### src/rtl/si_channel_arbiter_if.sv
// Upstream channels and the merged downstream AXI-Stream of si_channel_arbiter.
// The slave modport is the arbiter's view; master is the surrounding logic's view.
interface si_channel_arbiter_if #(
    parameter int NUM_CH     = 4,
    parameter int DATA_WIDTH = 128,
    parameter int USER_WIDTH = 32,
    parameter int ID_WIDTH   = $clog2(NUM_CH)
);
    logic [NUM_CH-1:0]              s_tvalid;
    logic [NUM_CH-1:0]              s_tready;
    logic [NUM_CH*DATA_WIDTH-1:0]   s_tdata;
    logic [NUM_CH*DATA_WIDTH/8-1:0] s_tkeep;
    logic [NUM_CH-1:0]              s_tlast;
    logic [NUM_CH*USER_WIDTH-1:0]   s_tuser;

    logic                           m_tvalid;
    logic                           m_tready;
    logic [DATA_WIDTH-1:0]          m_tdata;
    logic [DATA_WIDTH/8-1:0]        m_tkeep;
    logic                           m_tlast;
    logic [USER_WIDTH-1:0]          m_tuser;
    logic [ID_WIDTH-1:0]            m_tid;

    modport slave (
        input  s_tvalid, s_tdata, s_tkeep, s_tlast, s_tuser, m_tready,
        output s_tready, m_tvalid, m_tdata, m_tkeep, m_tlast, m_tuser, m_tid
    );

    modport master (
        output s_tvalid, s_tdata, s_tkeep, s_tlast, s_tuser, m_tready,
        input  s_tready, m_tvalid, m_tdata, m_tkeep, m_tlast, m_tuser, m_tid
    );
endinterface

### src/rtl/si_channel_arbiter.sv
// Packet-granular round-robin merge of NUM_CH AXI-Stream tag channels into one stream,
// with per-channel enable, source id on m_tid and per-channel completed-packet counters.
module si_channel_arbiter #(
    parameter int NUM_CH     = 4,
    parameter int DATA_WIDTH = 128,
    parameter int USER_WIDTH = 32,
    parameter int CNT_WIDTH  = 32,
    parameter int ID_WIDTH   = $clog2(NUM_CH)
) (
    input  logic                        clk,
    input  logic                        rst_n,
    input  logic [NUM_CH-1:0]           ch_enable,
    input  logic                        cnt_clear,
    si_channel_arbiter_if.slave         bus,
    output logic [NUM_CH*CNT_WIDTH-1:0] pkt_count,
    output logic                        busy
);
    localparam int KEEP_WIDTH = DATA_WIDTH / 8;
    localparam logic [0:0] IDLE = 1'b0;
    localparam logic [0:0] PASS = 1'b1;

    logic [0:0]            state_reg;
    logic [ID_WIDTH-1:0]   grant_reg;
    logic [ID_WIDTH-1:0]   ptr_reg;
    logic                  m_tvalid_reg;
    logic [DATA_WIDTH-1:0] m_tdata_reg;
    logic [KEEP_WIDTH-1:0] m_tkeep_reg;
    logic                  m_tlast_reg;
    logic [USER_WIDTH-1:0] m_tuser_reg;
    logic [ID_WIDTH-1:0]   m_tid_reg;

    logic                  out_ready;
    logic                  accept;
    logic                  sel_last;
    logic [NUM_CH-1:0]     candidates;
    logic [2*NUM_CH-1:0]   cand_dbl;
    logic [NUM_CH-1:0]     cand_rot;
    logic                  found;
    logic [ID_WIDTH:0]     pick_sum;
    logic [ID_WIDTH-1:0]   pick;
    logic [ID_WIDTH-1:0]   ptr_next;
    logic [NUM_CH-1:0]     ready_vec;

    assign out_ready  = !m_tvalid_reg || bus.m_tready;
    assign sel_last   = bus.s_tlast[grant_reg];
    assign accept     = (state_reg == PASS) && bus.s_tvalid[grant_reg] && out_ready;
    assign candidates = bus.s_tvalid & ch_enable;
    assign found      = |candidates;

    // Rotate the candidate vector so bit 0 is the channel under the pointer;
    // the lowest set bit of the rotated vector is then the round-robin winner.
    assign cand_dbl = {candidates, candidates};
    assign cand_rot = cand_dbl[ptr_reg +: NUM_CH];

    always_comb begin
        pick_sum = '0;
        for (int k = NUM_CH - 1; k >= 0; k--) begin
            if (cand_rot[k]) begin
                pick_sum = {1'b0, ptr_reg} + (ID_WIDTH+1)'(k);
            end
        end
        if (pick_sum >= (ID_WIDTH+1)'(NUM_CH)) begin
            pick_sum = pick_sum - (ID_WIDTH+1)'(NUM_CH);
        end
        pick = pick_sum[ID_WIDTH-1:0];
    end

    assign ptr_next = (grant_reg == ID_WIDTH'(NUM_CH - 1)) ? '0 : grant_reg + ID_WIDTH'(1);

    generate
        for (genvar gi = 0; gi < NUM_CH; gi++) begin : g_ready
            assign ready_vec[gi] = (state_reg == PASS) && (grant_reg == ID_WIDTH'(gi)) && out_ready;
        end
    endgenerate

    always_ff @(posedge clk or negedge rst_n) begin
        if (!rst_n) begin
            state_reg    <= IDLE;
            grant_reg    <= '0;
            ptr_reg      <= '0;
            m_tvalid_reg <= 1'b0;
            m_tdata_reg  <= '0;
            m_tkeep_reg  <= '0;
            m_tlast_reg  <= 1'b0;
            m_tuser_reg  <= '0;
            m_tid_reg    <= '0;
        end else begin
            if (accept) begin
                m_tvalid_reg <= 1'b1;
                m_tdata_reg  <= bus.s_tdata[grant_reg*DATA_WIDTH +: DATA_WIDTH];
                m_tkeep_reg  <= bus.s_tkeep[grant_reg*KEEP_WIDTH +: KEEP_WIDTH];
                m_tlast_reg  <= sel_last;
                m_tuser_reg  <= bus.s_tuser[grant_reg*USER_WIDTH +: USER_WIDTH];
                m_tid_reg    <= grant_reg;
            end else if (bus.m_tready) begin
                m_tvalid_reg <= 1'b0;
            end

            if (state_reg == IDLE) begin
                if (found) begin
                    grant_reg <= pick;
                    state_reg <= PASS;
                end
            end else if (accept && sel_last) begin
                ptr_reg   <= ptr_next;
                state_reg <= IDLE;
            end
        end
    end

    // Clear takes priority over a coincident end-of-packet increment.
    generate
        for (genvar gi = 0; gi < NUM_CH; gi++) begin : g_cnt
            logic [CNT_WIDTH-1:0] cnt_reg;
            always_ff @(posedge clk or negedge rst_n) begin
                if (!rst_n) begin
                    cnt_reg <= '0;
                end else if (cnt_clear) begin
                    cnt_reg <= '0;
                end else if (accept && sel_last && (grant_reg == ID_WIDTH'(gi))) begin
                    cnt_reg <= cnt_reg + CNT_WIDTH'(1);
                end
            end
            assign pkt_count[gi*CNT_WIDTH +: CNT_WIDTH] = cnt_reg;
        end
    endgenerate

    assign bus.s_tready = ready_vec;
    assign bus.m_tvalid = m_tvalid_reg;
    assign bus.m_tdata  = m_tdata_reg;
    assign bus.m_tkeep  = m_tkeep_reg;
    assign bus.m_tlast  = m_tlast_reg;
    assign bus.m_tuser  = m_tuser_reg;
    assign bus.m_tid    = m_tid_reg;
    assign busy         = (state_reg == PASS);
endmodule
### src/flat_wrapper.sv
// flat-port wrapper written by rule: the top's interface ports become plain ports
module si_channel_arbiter_flat 
#(
    parameter int NUM_CH     = 4,
    parameter int DATA_WIDTH = 128,
    parameter int USER_WIDTH = 32,
    parameter int CNT_WIDTH  = 32,
    parameter int ID_WIDTH   = $clog2(NUM_CH)
)
  (clk, rst_n, ch_enable, cnt_clear, pkt_count, busy, bus_s_tvalid, bus_s_tdata, bus_s_tkeep, bus_s_tlast, bus_s_tuser, bus_m_tready, bus_s_tready, bus_m_tvalid, bus_m_tdata, bus_m_tkeep, bus_m_tlast, bus_m_tuser, bus_m_tid);
  si_channel_arbiter_if #(.NUM_CH(NUM_CH), .DATA_WIDTH(DATA_WIDTH), .USER_WIDTH(USER_WIDTH), .ID_WIDTH(ID_WIDTH)) bus_i ();
  input  logic clk;
  input  logic rst_n;
  input  logic [NUM_CH-1:0] ch_enable;
  input  logic cnt_clear;
  output logic [NUM_CH*CNT_WIDTH-1:0] pkt_count;
  output logic busy;
  input wire logic [$bits(bus_i.s_tvalid)-1:0] bus_s_tvalid;
  input wire logic [$bits(bus_i.s_tdata)-1:0] bus_s_tdata;
  input wire logic [$bits(bus_i.s_tkeep)-1:0] bus_s_tkeep;
  input wire logic [$bits(bus_i.s_tlast)-1:0] bus_s_tlast;
  input wire logic [$bits(bus_i.s_tuser)-1:0] bus_s_tuser;
  input wire logic [$bits(bus_i.m_tready)-1:0] bus_m_tready;
  output wire logic [$bits(bus_i.s_tready)-1:0] bus_s_tready;
  output wire logic [$bits(bus_i.m_tvalid)-1:0] bus_m_tvalid;
  output wire logic [$bits(bus_i.m_tdata)-1:0] bus_m_tdata;
  output wire logic [$bits(bus_i.m_tkeep)-1:0] bus_m_tkeep;
  output wire logic [$bits(bus_i.m_tlast)-1:0] bus_m_tlast;
  output wire logic [$bits(bus_i.m_tuser)-1:0] bus_m_tuser;
  output wire logic [$bits(bus_i.m_tid)-1:0] bus_m_tid;
  assign bus_i.s_tvalid = bus_s_tvalid;
  assign bus_i.s_tdata = bus_s_tdata;
  assign bus_i.s_tkeep = bus_s_tkeep;
  assign bus_i.s_tlast = bus_s_tlast;
  assign bus_i.s_tuser = bus_s_tuser;
  assign bus_i.m_tready = bus_m_tready;
  assign bus_s_tready = bus_i.s_tready;
  assign bus_m_tvalid = bus_i.m_tvalid;
  assign bus_m_tdata = bus_i.m_tdata;
  assign bus_m_tkeep = bus_i.m_tkeep;
  assign bus_m_tlast = bus_i.m_tlast;
  assign bus_m_tuser = bus_i.m_tuser;
  assign bus_m_tid = bus_i.m_tid;
  si_channel_arbiter #(.NUM_CH(NUM_CH), .DATA_WIDTH(DATA_WIDTH), .USER_WIDTH(USER_WIDTH), .CNT_WIDTH(CNT_WIDTH), .ID_WIDTH(ID_WIDTH)) u_core (.clk(clk), .rst_n(rst_n), .ch_enable(ch_enable), .cnt_clear(cnt_clear), .bus(bus_i), .pkt_count(pkt_count), .busy(busy));
endmodule
### config.mk
export PLATFORM = asap7
export DESIGN_NAME = si_channel_arbiter_flat
export DESIGN_NICKNAME = d
export VERILOG_FILES = /design/src/rtl/si_channel_arbiter_if.sv /design/src/rtl/si_channel_arbiter.sv /design/src/flat_wrapper.sv
export SDC_FILE = /design/constraint.sdc
export NUM_CORES = 1
export LEC_CHECK = 0
export BUFFER_PORTS_ARGS = -buffer_cell BUFx2_ASAP7_75t_R
export CELL_PAD_IN_SITES_DETAIL_PLACEMENT = 1
export CELL_PAD_IN_SITES_GLOBAL_PLACEMENT = 1
export CORE_AREA = 2.5 2.5 32.5 32.7
export CORNER = TC
export DETAILED_ROUTE_END_ITERATION = 8
export DIE_AREA = 0 0 35 35.2
export PLACE_DENSITY_LB_ADDON = 0.1
export SYNTH_ARGS = -nofsm -noshare
export SYNTH_HDL_FRONTEND = slang
export SYNTH_SLANG_ARGS = --single-unit
### constraint.sdc
# times in ps, capacitances in fF
create_clock -name clk -period 1110 [get_ports clk]
set_clock_uncertainty 5 [all_clocks]
set_input_delay 55.5 -clock clk [delete_from_list [all_inputs] [get_ports clk]]
set_output_delay 55.5 -clock clk [all_outputs]
set_load 1 [all_outputs]
Word-level counts from Yosys, hierarchy flattened
Cells that the tools add are included.
- register bits: 313
- bits of input ports: 720
- output and inout bits: 313
- add/sub/neg operators: 9
- order comparisons: 2
- eq/ne operators: 3
- shift-type cells: 4
- multiplexer cells: 23
- bitwise operators: 2
- reductions and logical operators: 26
- operators with widths (operator ; count):
    512-bit by 10-bit variable part select with 128-bit output ; 1
    32-bit two-way mux ; 8
    32-bit by 1-bit adder with 32-bit output, second input constant ; 4
    128-bit by 8-bit variable part select with 32-bit output ; 1
    64-bit by 7-bit variable part select with 16-bit output ; 1
    1-bit logical AND ; 15
    3-bit two-way mux ; 4
    2-bit nonzero test ; 5
    8-bit by 3-bit variable part select with 4-bit output ; 1
    1-bit two-way mux ; 7
    2-bit by 2-bit adder with 3-bit output, second input constant ; 2
    4-bit bitwise AND ; 1
    1-bit binary-select mux with 2-bit select ; 2
    2-bit == test, second input constant ; 2
    2-bit two-way mux ; 2
    2-bit AND reduction ; 2
    4-bit OR reduction ; 1
    2-bit by 1-bit adder with 3-bit output, second input constant ; 1
    3-bit greater-or-equal comparator, second input constant ; 1
    2-bit by 3-bit < comparator with 1-bit output, second input constant ; 1
    2-bit by 1-bit adder with 2-bit output, second input constant ; 1
    2-bit by 1-bit == test with 1-bit output, second input constant ; 1
    2-bit logical NOT ; 1
    2-bit by 1-bit subtractor with 2-bit output, second input constant ; 1
    3 further kinds ; 3

Longest topological paths before layout
Gate-level depths: netlist of the first run.
- depth after elaboration: 8
- gate-level depth with buffers: 9
- gate-level depth less buffers: 6

Worst setup path after synthesis of the first run
Ideal clock, no wire load.
- path type: register to register
- from: register u_core.grant_reg[1]
- to: register u_core.g_cnt[1].cnt_reg[3]
- setup time: 19.9 ps
- arrival: 336.6 ps
- required time: 1085.1 ps
- path slack: 748.5 ps
- cell stages (with the launch flop): 10
- buffers on the path: 3
- clock period less this slack: 361.5 ps
- cell sequence: DFFASRHQNx1 BUFx4f NAND2x1 OA211x2 OR4x1 BUFx6f BUFx6f OR5x1 NAND2x1 AND3x2
- cells in the longest elaborated chain, start to end: 7
- elaborated cells between the ends (all ways): 10
- ends and longest elaborated chain (what ; RTL line ; RTL):
    start, declared ; si_channel_arbiter.sv:23 ; logic [ID_WIDTH-1:0] grant_reg;
    start signal, assigned ; si_channel_arbiter.sv:101 ; grant_reg <= pick;
    1-bit binary-select mux with 2-bit select ; si_channel_arbiter.sv:46 ; assign accept = (state_reg == PASS) && bus.s_tvalid[grant_reg] && out_ready;
    1-bit two-way mux (implied by the code) ; si_channel_arbiter.sv:46 ;
    1-bit logical AND (2 in a row) ; si_channel_arbiter.sv:46 ;
    1-bit logical AND ; si_channel_arbiter.sv:120 ; end else if (accept && sel_last && (grant_reg == ID_WIDTH'(gi))) begin
    1-bit logical AND (*) ; si_channel_arbiter.sv:120 ;
    2-bit nonzero test (no line) (*) ; n/a ;
    end signal, assigned ; si_channel_arbiter.sv:121 ; cnt_reg <= cnt_reg + CNT_WIDTH'(1);
    end, declared ; si_channel_arbiter.sv:114 ; logic [CNT_WIDTH-1:0] cnt_reg;
Every way passes the cells marked *; elsewhere a longest branch is shown, timed or not. The select of a mux whose other input is x is not followed.
A chain may end at the register's enable or synchronous reset.

Worst setup path after layout of the first run
- from: register u_core.grant_reg[1]
- to: register u_core.m_tuser_reg[8], in the netlist u_core.bus.m_tuser[8]
- cells in the longest elaborated chain, start to end: 4
- elaborated cells between the ends (all ways): 5
- ends and longest elaborated chain (what ; RTL line ; RTL):
    branches (longest 4 deep; another with 128-bit by 8-bit variable part select with 32-bit output) ; n/a ;
    end signal, assigned ; si_channel_arbiter.sv:93 ; m_tuser_reg <= bus.s_tuser[grant_reg*USER_WIDTH +: USER_WIDTH];
    end, declared ; si_channel_arbiter.sv:29 ; logic [USER_WIDTH-1:0] m_tuser_reg;
Parallel ways; which one is timed is not known. The select of a mux whose other input is x is not followed.

==> impl_metrics.tcl, run 1 <==
set metrics [dict create \
    multiInputGateArea_um2 168 \
    lkg_pwr_nw 322 \
    die_y_um 35.2 \
    start_util_pct 35.2 \
    clock_latency_ps 94 \
    timing_worst_slew_pin_value_ps 303 \
    rsz0062_at_grt "no" \
    routed-via-count 29705 \
    cts.reportedPaths.clkPinSlew_ps 18 \
    fp.dieArea_um2 1230 \
    critical_path_peak_fanout 140 \
    power.density_cell_area_nw_per_um2 5060 \
    seqCellArea_um2 119 \
    synthTopCellsByArea "DFFASRHQNx1, AO21x1, AND2x2, OA211x2, OR2x2" \
    status "finished clean" \
    area_growth_syn_to_layout_pct 29.5 \
    critical_path_class "flop to flop" \
    cts.sinks 313 \
    routed_via_density 7.29 \
    antenna_left 0 \
    final_net_count 4511 \
    buffer_ports.inserted 1032 \
    fin_setup_tns_ps 0 \
    dominant_cell_by_count_in_the_synthesized_netlist "AO21x1" \
    grt_first_pass_wirelength_mm 19.8 \
    m4WireLength_mm 2.71 \
    yosys_warnings 1 \
    ir_drop_v 0.00297 \
    synthesized_area_fraction_occupied_by_xor_and_xnor_cells_pct 3.03 \
    htreeDepth 1 \
    overflow 0 \
    final.hold.worst_slack_ps 6.02 \
    routed_wl_mm 14.8 \
    insertedDiodeCount 0 \
    grt_usage_pct 13.6 \
    synth.top_cells.by_count "AO21x1, AND2x2, INVx1" \
    final_layout_size_suffix_gt1_share_pct 51.7 \
    m2_routing_resource_usage_after_global_routing_pct 25.0 \
    seq_area_frac_synth_pct 37.6 \
    worstHoldStart "cnt_clear" \
    setup_viol 0 \
    yosys.area_share.adder_pct 0 \
    power_w 0.00207 \
    hpwl_mm 11.7 \
    yosysTopAreaCellShare_pct 37.6 \
    slew_headroom_pct 5.26 \
    synthesis.area_per_instance_um2 0.122 \
    core.rowCount 111 \
    synthArstFlopShare_pct 100 \
    die_width_um 35 \
    syn-instance-count 2598 \
    dominantRegCellSynth "DFFASRHQNx1" \
    clock_tree_from_tritoncts "done" \
    timing.final.max_slew_violations 0 \
    cts.root.buffer_cell "BUFx8" \
    grt_pass1_vias 26793 \
    critPathCaptureType "flop" \
    m3_usage_pct 22.4 \
    startpoint_type "flop" \
    route.layer.m2.wl_mm 4.65 \
    finalCritPeriodShare_pct 52.9 \
    global_route.usage.m4_pct 12.1 \
    launch_point_of_the_critical_path "u_core.grant_reg[1]" \
    synth.largest_area_cell "DFFASRHQNx1" \
    yosysUniqueCellTypes 26 \
    cp_data_arrival_time_ps 665 \
    r2r_start "u_core.grant_reg[1]" \
    yosys_register_bits 313 \
    synth_comb_area_leader "simple AND/OR/NAND/NOR gates" \
    routedWlPerCell_um 3.62 \
    hold_path.class "input pin to flop" \
    gpl.final_weighted_congestion 0.622 \
    syn-cell-area_um2 316 \
    numCtsBuffers 20 \
    m3RoutedLength_mm 5.66 \
    detail_route.iter0.violations 847 \
    finalCriticalPeriod_ps 588 \
    ios 1033 \
    worstPathRequired_ps 1188 \
    clockBufferDepth 3 \
    number_of_failing_hold_endpoints_at_the_final_stage 0 \
    drv.max_cap_violation_count 0 \
    post_synthesis_compound_gate_area_fraction_pct 24.2 \
    synth_simple_gate_area_share_pct 26.1 \
    fillCellCount 6585 \
    drt_drc_violations_left 0 \
    fmax_mhz 1700 \
    detail_route.first_pass.iterations 4 \
    gr-max-usage-layer "M2" \
    core_area_um2 897 \
    maximum_number_of_pins_on_one_net_before_global_route_repair 182 \
]
-- critical path, cell delays in order, from the launching register on --
cell and delay, ps:
DFFASRHQNx1 67, BUFx6f 44, INVx4 79, BUFx6f 64, BUFx6f 52, AO21x1 63, OR2x2 26, OA211x2 35
AO21x1 23
-- cell usage in the layout (no fill, tap or decap), drive strengths merged --
master	instances
AND2	417
AND3	60
AO21	535
AO32	1
AOI21	7
AOI211	1
BUF	1083
CKINVDC	1
DFFASRHQN	313
INV	322
NAND2	24
NOR2	4
NOR3	3
OA21	9
OA211	184
OAI21	52
OR2	209
OR3	99
OR4	68
OR5	33
TIEHI	313
XNOR2	59
-- report_power, final --
part	internal, W	total (W)	leakage [nW]	switching (W)
clock network	0.000126	0.000248	10.6	0.000122
registers	0.000425	0.000458	49.7	0.0000328
logic	0.000694	0.00136	262	0.000669
total	0.00125	0.00207	322	0.000824
-- repair_timing --
item                                   in CTS  in global routing
endpoints found under the hold margin      97                  0
setup endpoints to repair                   0                  0
hold buffers                                5                  0
gates resized for setup                     0                  0
setup buffers                               0                  0
-- final cells by class --
cell class | instances | area share, %
clock buffers | 27 | 1.64
repair buffers | 1056 | 19.3
multi-input cells | 1765 | 41.2
flip-flops and latches | 313 | 29.0
well taps | 278 | 1.98
tie cells | 313 | 3.35
clock inverters | 1 | 0.0927
inverters | 322 | 3.47
-- routing by layer --
metal	vias to the layer above	share of wire (%)
M1	10711	-
M2	16131	31
M3	2146	38
M4	703	18
M5	10	12
M6	4	0.081
M7	-	0
-- per-stage QoR --
| step | worst slack, ps | std cells | area, um2 | utilization, % |
|---|---|---|---|---|
| floorplan | 748 | 2910 | 330 | - |
| global placement | 551 | 4039 | 400 | 44.7 |
| detailed placement | 551 | 4039 | 400 | 44.7 |
| CTS | 548 | 4072 | 408 | 45.5 |
| global route | 508 | 4075 | 409 | 45.6 |
| finish | 522 | 4075 | 409 | 45.6 |
-- final timing paths --
path	end	slack (ps)	cells after the start
worst max-delay path	u_core.bus.m_tuser[8]	522	8
worst min-delay path	u_core.g_cnt[1].cnt_reg[27]	6	3
worst max register to register	u_core.bus.m_tuser[8]	522	8
worst min register to register	u_core.bus.m_tlast	54	1
max in group asynchronous	u_core.bus.m_tkeep[1]	887	5
min in group asynchronous	u_core.bus.m_tkeep[14]	22	4
-- cells by family (layout without fill, tap and decap cells) --
kind of cell	count (synthesis)	in the layout
simple gates	917	917
flops	313	313
buf+inv	519	1406
xor+xnor	59	59
other cells	1	313
compound gates	789	789
(Power assumes the default switching activity.)
==> run 2, diff against run 1 <==
--- a/config.mk
+++ b/config.mk
@@ -8,10 +8,10 @@
 export BUFFER_PORTS_ARGS = -buffer_cell BUFx2_ASAP7_75t_R
 export CELL_PAD_IN_SITES_DETAIL_PLACEMENT = 1
 export CELL_PAD_IN_SITES_GLOBAL_PLACEMENT = 1
-export CORE_AREA = 2.5 2.5 32.5 32.7
+export CORE_MARGIN = 2.5
+export CORE_UTILIZATION = 34
 export CORNER = TC
 export DETAILED_ROUTE_END_ITERATION = 8
-export DIE_AREA = 0 0 35 35.2
 export PLACE_DENSITY_LB_ADDON = 0.1
 export SYNTH_ARGS = -nofsm -noshare
 export SYNTH_HDL_FRONTEND = slang
==> constraint.sdc (replaced) <==
# times in ps, capacitances in fF
create_clock -name clk -period 475 [get_ports clk]
set_clock_uncertainty 5 [all_clocks]
set_input_delay 23.75 -clock clk [delete_from_list [all_inputs] [get_ports clk]]
set_output_delay 23.75 -clock clk [all_outputs]
set_load 1 [all_outputs]
==> run 2 against run 1 <==
Against the previous run: the flow now finishes with violations (negative hold slack, max-slew violations, negative setup slack); final area increased by 4.1%; power rose by 140%; routed wire length up 3.3%; final cell count rose by 5.1%; core utilization is 0.71 points higher; clock-buffer cell count stayed put; largest power group unchanged; critical endpoint is now u_core.bus.m_tdata[111]; fmax up 11%; sequential cell count unchanged; combinational power up 140%; via count increased by 4.0%; sequential power grew 130%.
==> impl_metrics.tcl, run 2 (synthesis results as in run 1) <==
set metrics [dict create \
    status "finished with violations" \
    violations_in_the_final_reports "negative hold slack, max-slew violations, negative setup slack" \
    core.rowCount 112 \
    fillCellCount 6911 \
    launch_point_of_the_critical_path "u_core.grant_reg[1]" \
    routedWlPerCell_um 3.56 \
    setup_viol 48 \
    timing.critical_path.to "u_core.bus.m_tdata[111]" \
    setup_ws_post_layout_ps -54.5 \
    layout.cells.most_common_list "BUFx2, AO21x1, AND2x2" \
    worst_path_dominant_cell_family "simple AND/OR/NAND/NOR gates" \
    hold_path.class "input pin to asynchronous set/reset pin" \
    route.layer.m2.wl_mm 4.92 \
    crit-reg2reg-capture "u_core.bus.m_tdata[111]" \
    maximum_number_of_pins_on_one_net_before_global_route_repair 263 \
    slew_headroom_pct -37.9 \
    critical_path_class "flop to flop" \
    r2r_cells 8 \
    r2r_start "u_core.grant_reg[1]" \
    lkg_pwr_nw 340 \
    gpl.final_weighted_congestion 0.613 \
    grt_usage_pct 13.8 \
    grt_pass1_vias 27882 \
    numCtsBuffers 20 \
    start_util_pct 34.4 \
    number_of_failing_hold_endpoints_at_the_final_stage 1 \
    die_y_um 35.5 \
    insertedDiodeCount 0 \
    postPlaceCellArea_um2 403 \
    critPathCaptureType "flop" \
    cts.reportedPaths.clkPinSlew_ps 16 \
    critical_path_peak_fanout 242 \
    htreeDepth 1 \
    fp.dieArea_um2 1260 \
    final.hold.worst_slack_ps -0.278 \
    overflow 0 \
    final_layout_size_suffix_gt1_share_pct 54.2 \
    antenna_left 0 \
    clock_latency_ps 93 \
    m4WireLength_mm 2.71 \
    die_width_um 35.5 \
    critPathSlowestCell "AND2x2" \
    worstPathRequired_ps 552 \
    finalCriticalPeriod_ps 529 \
    finalCritPeriodShare_pct 111 \
    worst-r2r-setup-slack_ps -54 \
    mostFrequentLayoutCell "BUFx2" \
    buffer_ports.inserted 1032 \
    grt_first_pass_wirelength_mm 20.6 \
    rsz0062_at_grt "no" \
    cp_data_arrival_time_ps 606 \
    clockBufferDepth 3 \
    critical_path.n_buffers_inverters 3 \
    detail_route.iter0.violations 887 \
    drt_drc_violations_left 0 \
    area_growth_syn_to_layout_pct 34.9 \
    highest_cell_delay_on_the_worst_timing_path_ps 86 \
    timing.final.max_slew_violations 136 \
    final_net_count 4712 \
    postLayoutCellArea_um2 426 \
    core_area_um2 919 \
    routed_via_density 7.21 \
    routed-via-count 30902 \
    pre_cts_ws_ps 54.4 \
    startpoint_type "flop" \
    fmax_mhz 1890 \
    ir_drop_v 0.00639 \
    ios 1033 \
    timing.critical_path.cells "BUFx3, BUFx24, BUFx24, AND2x2, AO21x1, OR2x2, OA211x2, AO21x1" \
    power.density_cell_area_nw_per_um2 11700 \
    cts.sinks 313 \
    timing_worst_slew_pin_value_ps 441 \
    detail_route.first_pass.iterations 4 \
    drv.max_cap_violation_count 0 \
    clock_tree_from_tritoncts "done" \
    hpwl_mm 12.2 \
    m3RoutedLength_mm 6.12 \
    cp.depth 8 \
    cts.root.buffer_cell "BUFx8" \
    routed_wl_mm 15.2 \
]
run 2: repair_timing:
action                     4_1_cts  5_1_grt
setup buffers                    0        4
setup endpoints to repair        0       59
hold endpoints to repair       266        2
hold buffers                   183        2
run 2: worst min-delay path by stage:
stage	cells past startpoint	slack [ps]	startpoint	endpoint
after floorplan	0	-2	rst_n	u_core.bus.m_tdata[0]
after global placement	1	35	rst_n	u_core.bus.m_tuser[13]
after detailed placement	1	37	rst_n	u_core.bus.m_tuser[13]
after CTS	4	0.007	bus_s_tdata[297]	u_core.bus.m_tdata[41]
after global routing	5	0.9	bus_s_tdata[280]	u_core.bus.m_tdata[24]
final	5	-0.3	rst_n	u_core.bus.m_tuser[13]
run 2: worst min-delay path, delay by kind of cell:
family,cells,cell delay [ps]
buffers and inverters,5,107
run 2: through the flow:
stage	TNS (ps)	hold slack [ps]	util, %	power (W)	cells
after CTS	0	0.00699	46.1	0.00493	4276
after global routing	0	0.856	46.3	0.00515	4284
after floorplan	0	-2.41	-	0.00353	2910
after global placement	0	35.2	43.8	0.00428	4060
final	-1747	-0.278	46.3	0.00497	4284
after detailed placement	0	36.8	43.8	0.00428	4060
run 2: final cells by class:
class / instances / area [um2] / area share [%]
Clock buffer: 27 / 7.00 / 1.64
Tie cell: 313 / 13.7 / 3.21
Inverter: 322 / 14.2 / 3.33
Multi-Input combinational cell: 1765 / 169 / 39.8
Tap cell: 281 / 8.19 / 1.92
Clock inverter: 6 / 0.481 / 0.113
Sequential cell: 313 / 119 / 27.8
Timing Repair Buffer: 1257 / 94.4 / 22.2
run 2: metal layers:
layer / global-route usage [%] / share of wire, %
M2: 26.2 / 32
M3: 23.4 / 40
M4: 11.6 / 18
M5: 7.76 / 9.9
M6: 0 / 0.0066
M7: 0 / 0
run 2: power breakdown:
part | leakage [nW] | switching, W | internal [W]
clock | 11.3 | 0.000290 | 0.000312
combinational | 279 | 0.00160 | 0.00169
sequential | 49.7 | 0.0000785 | 0.000993
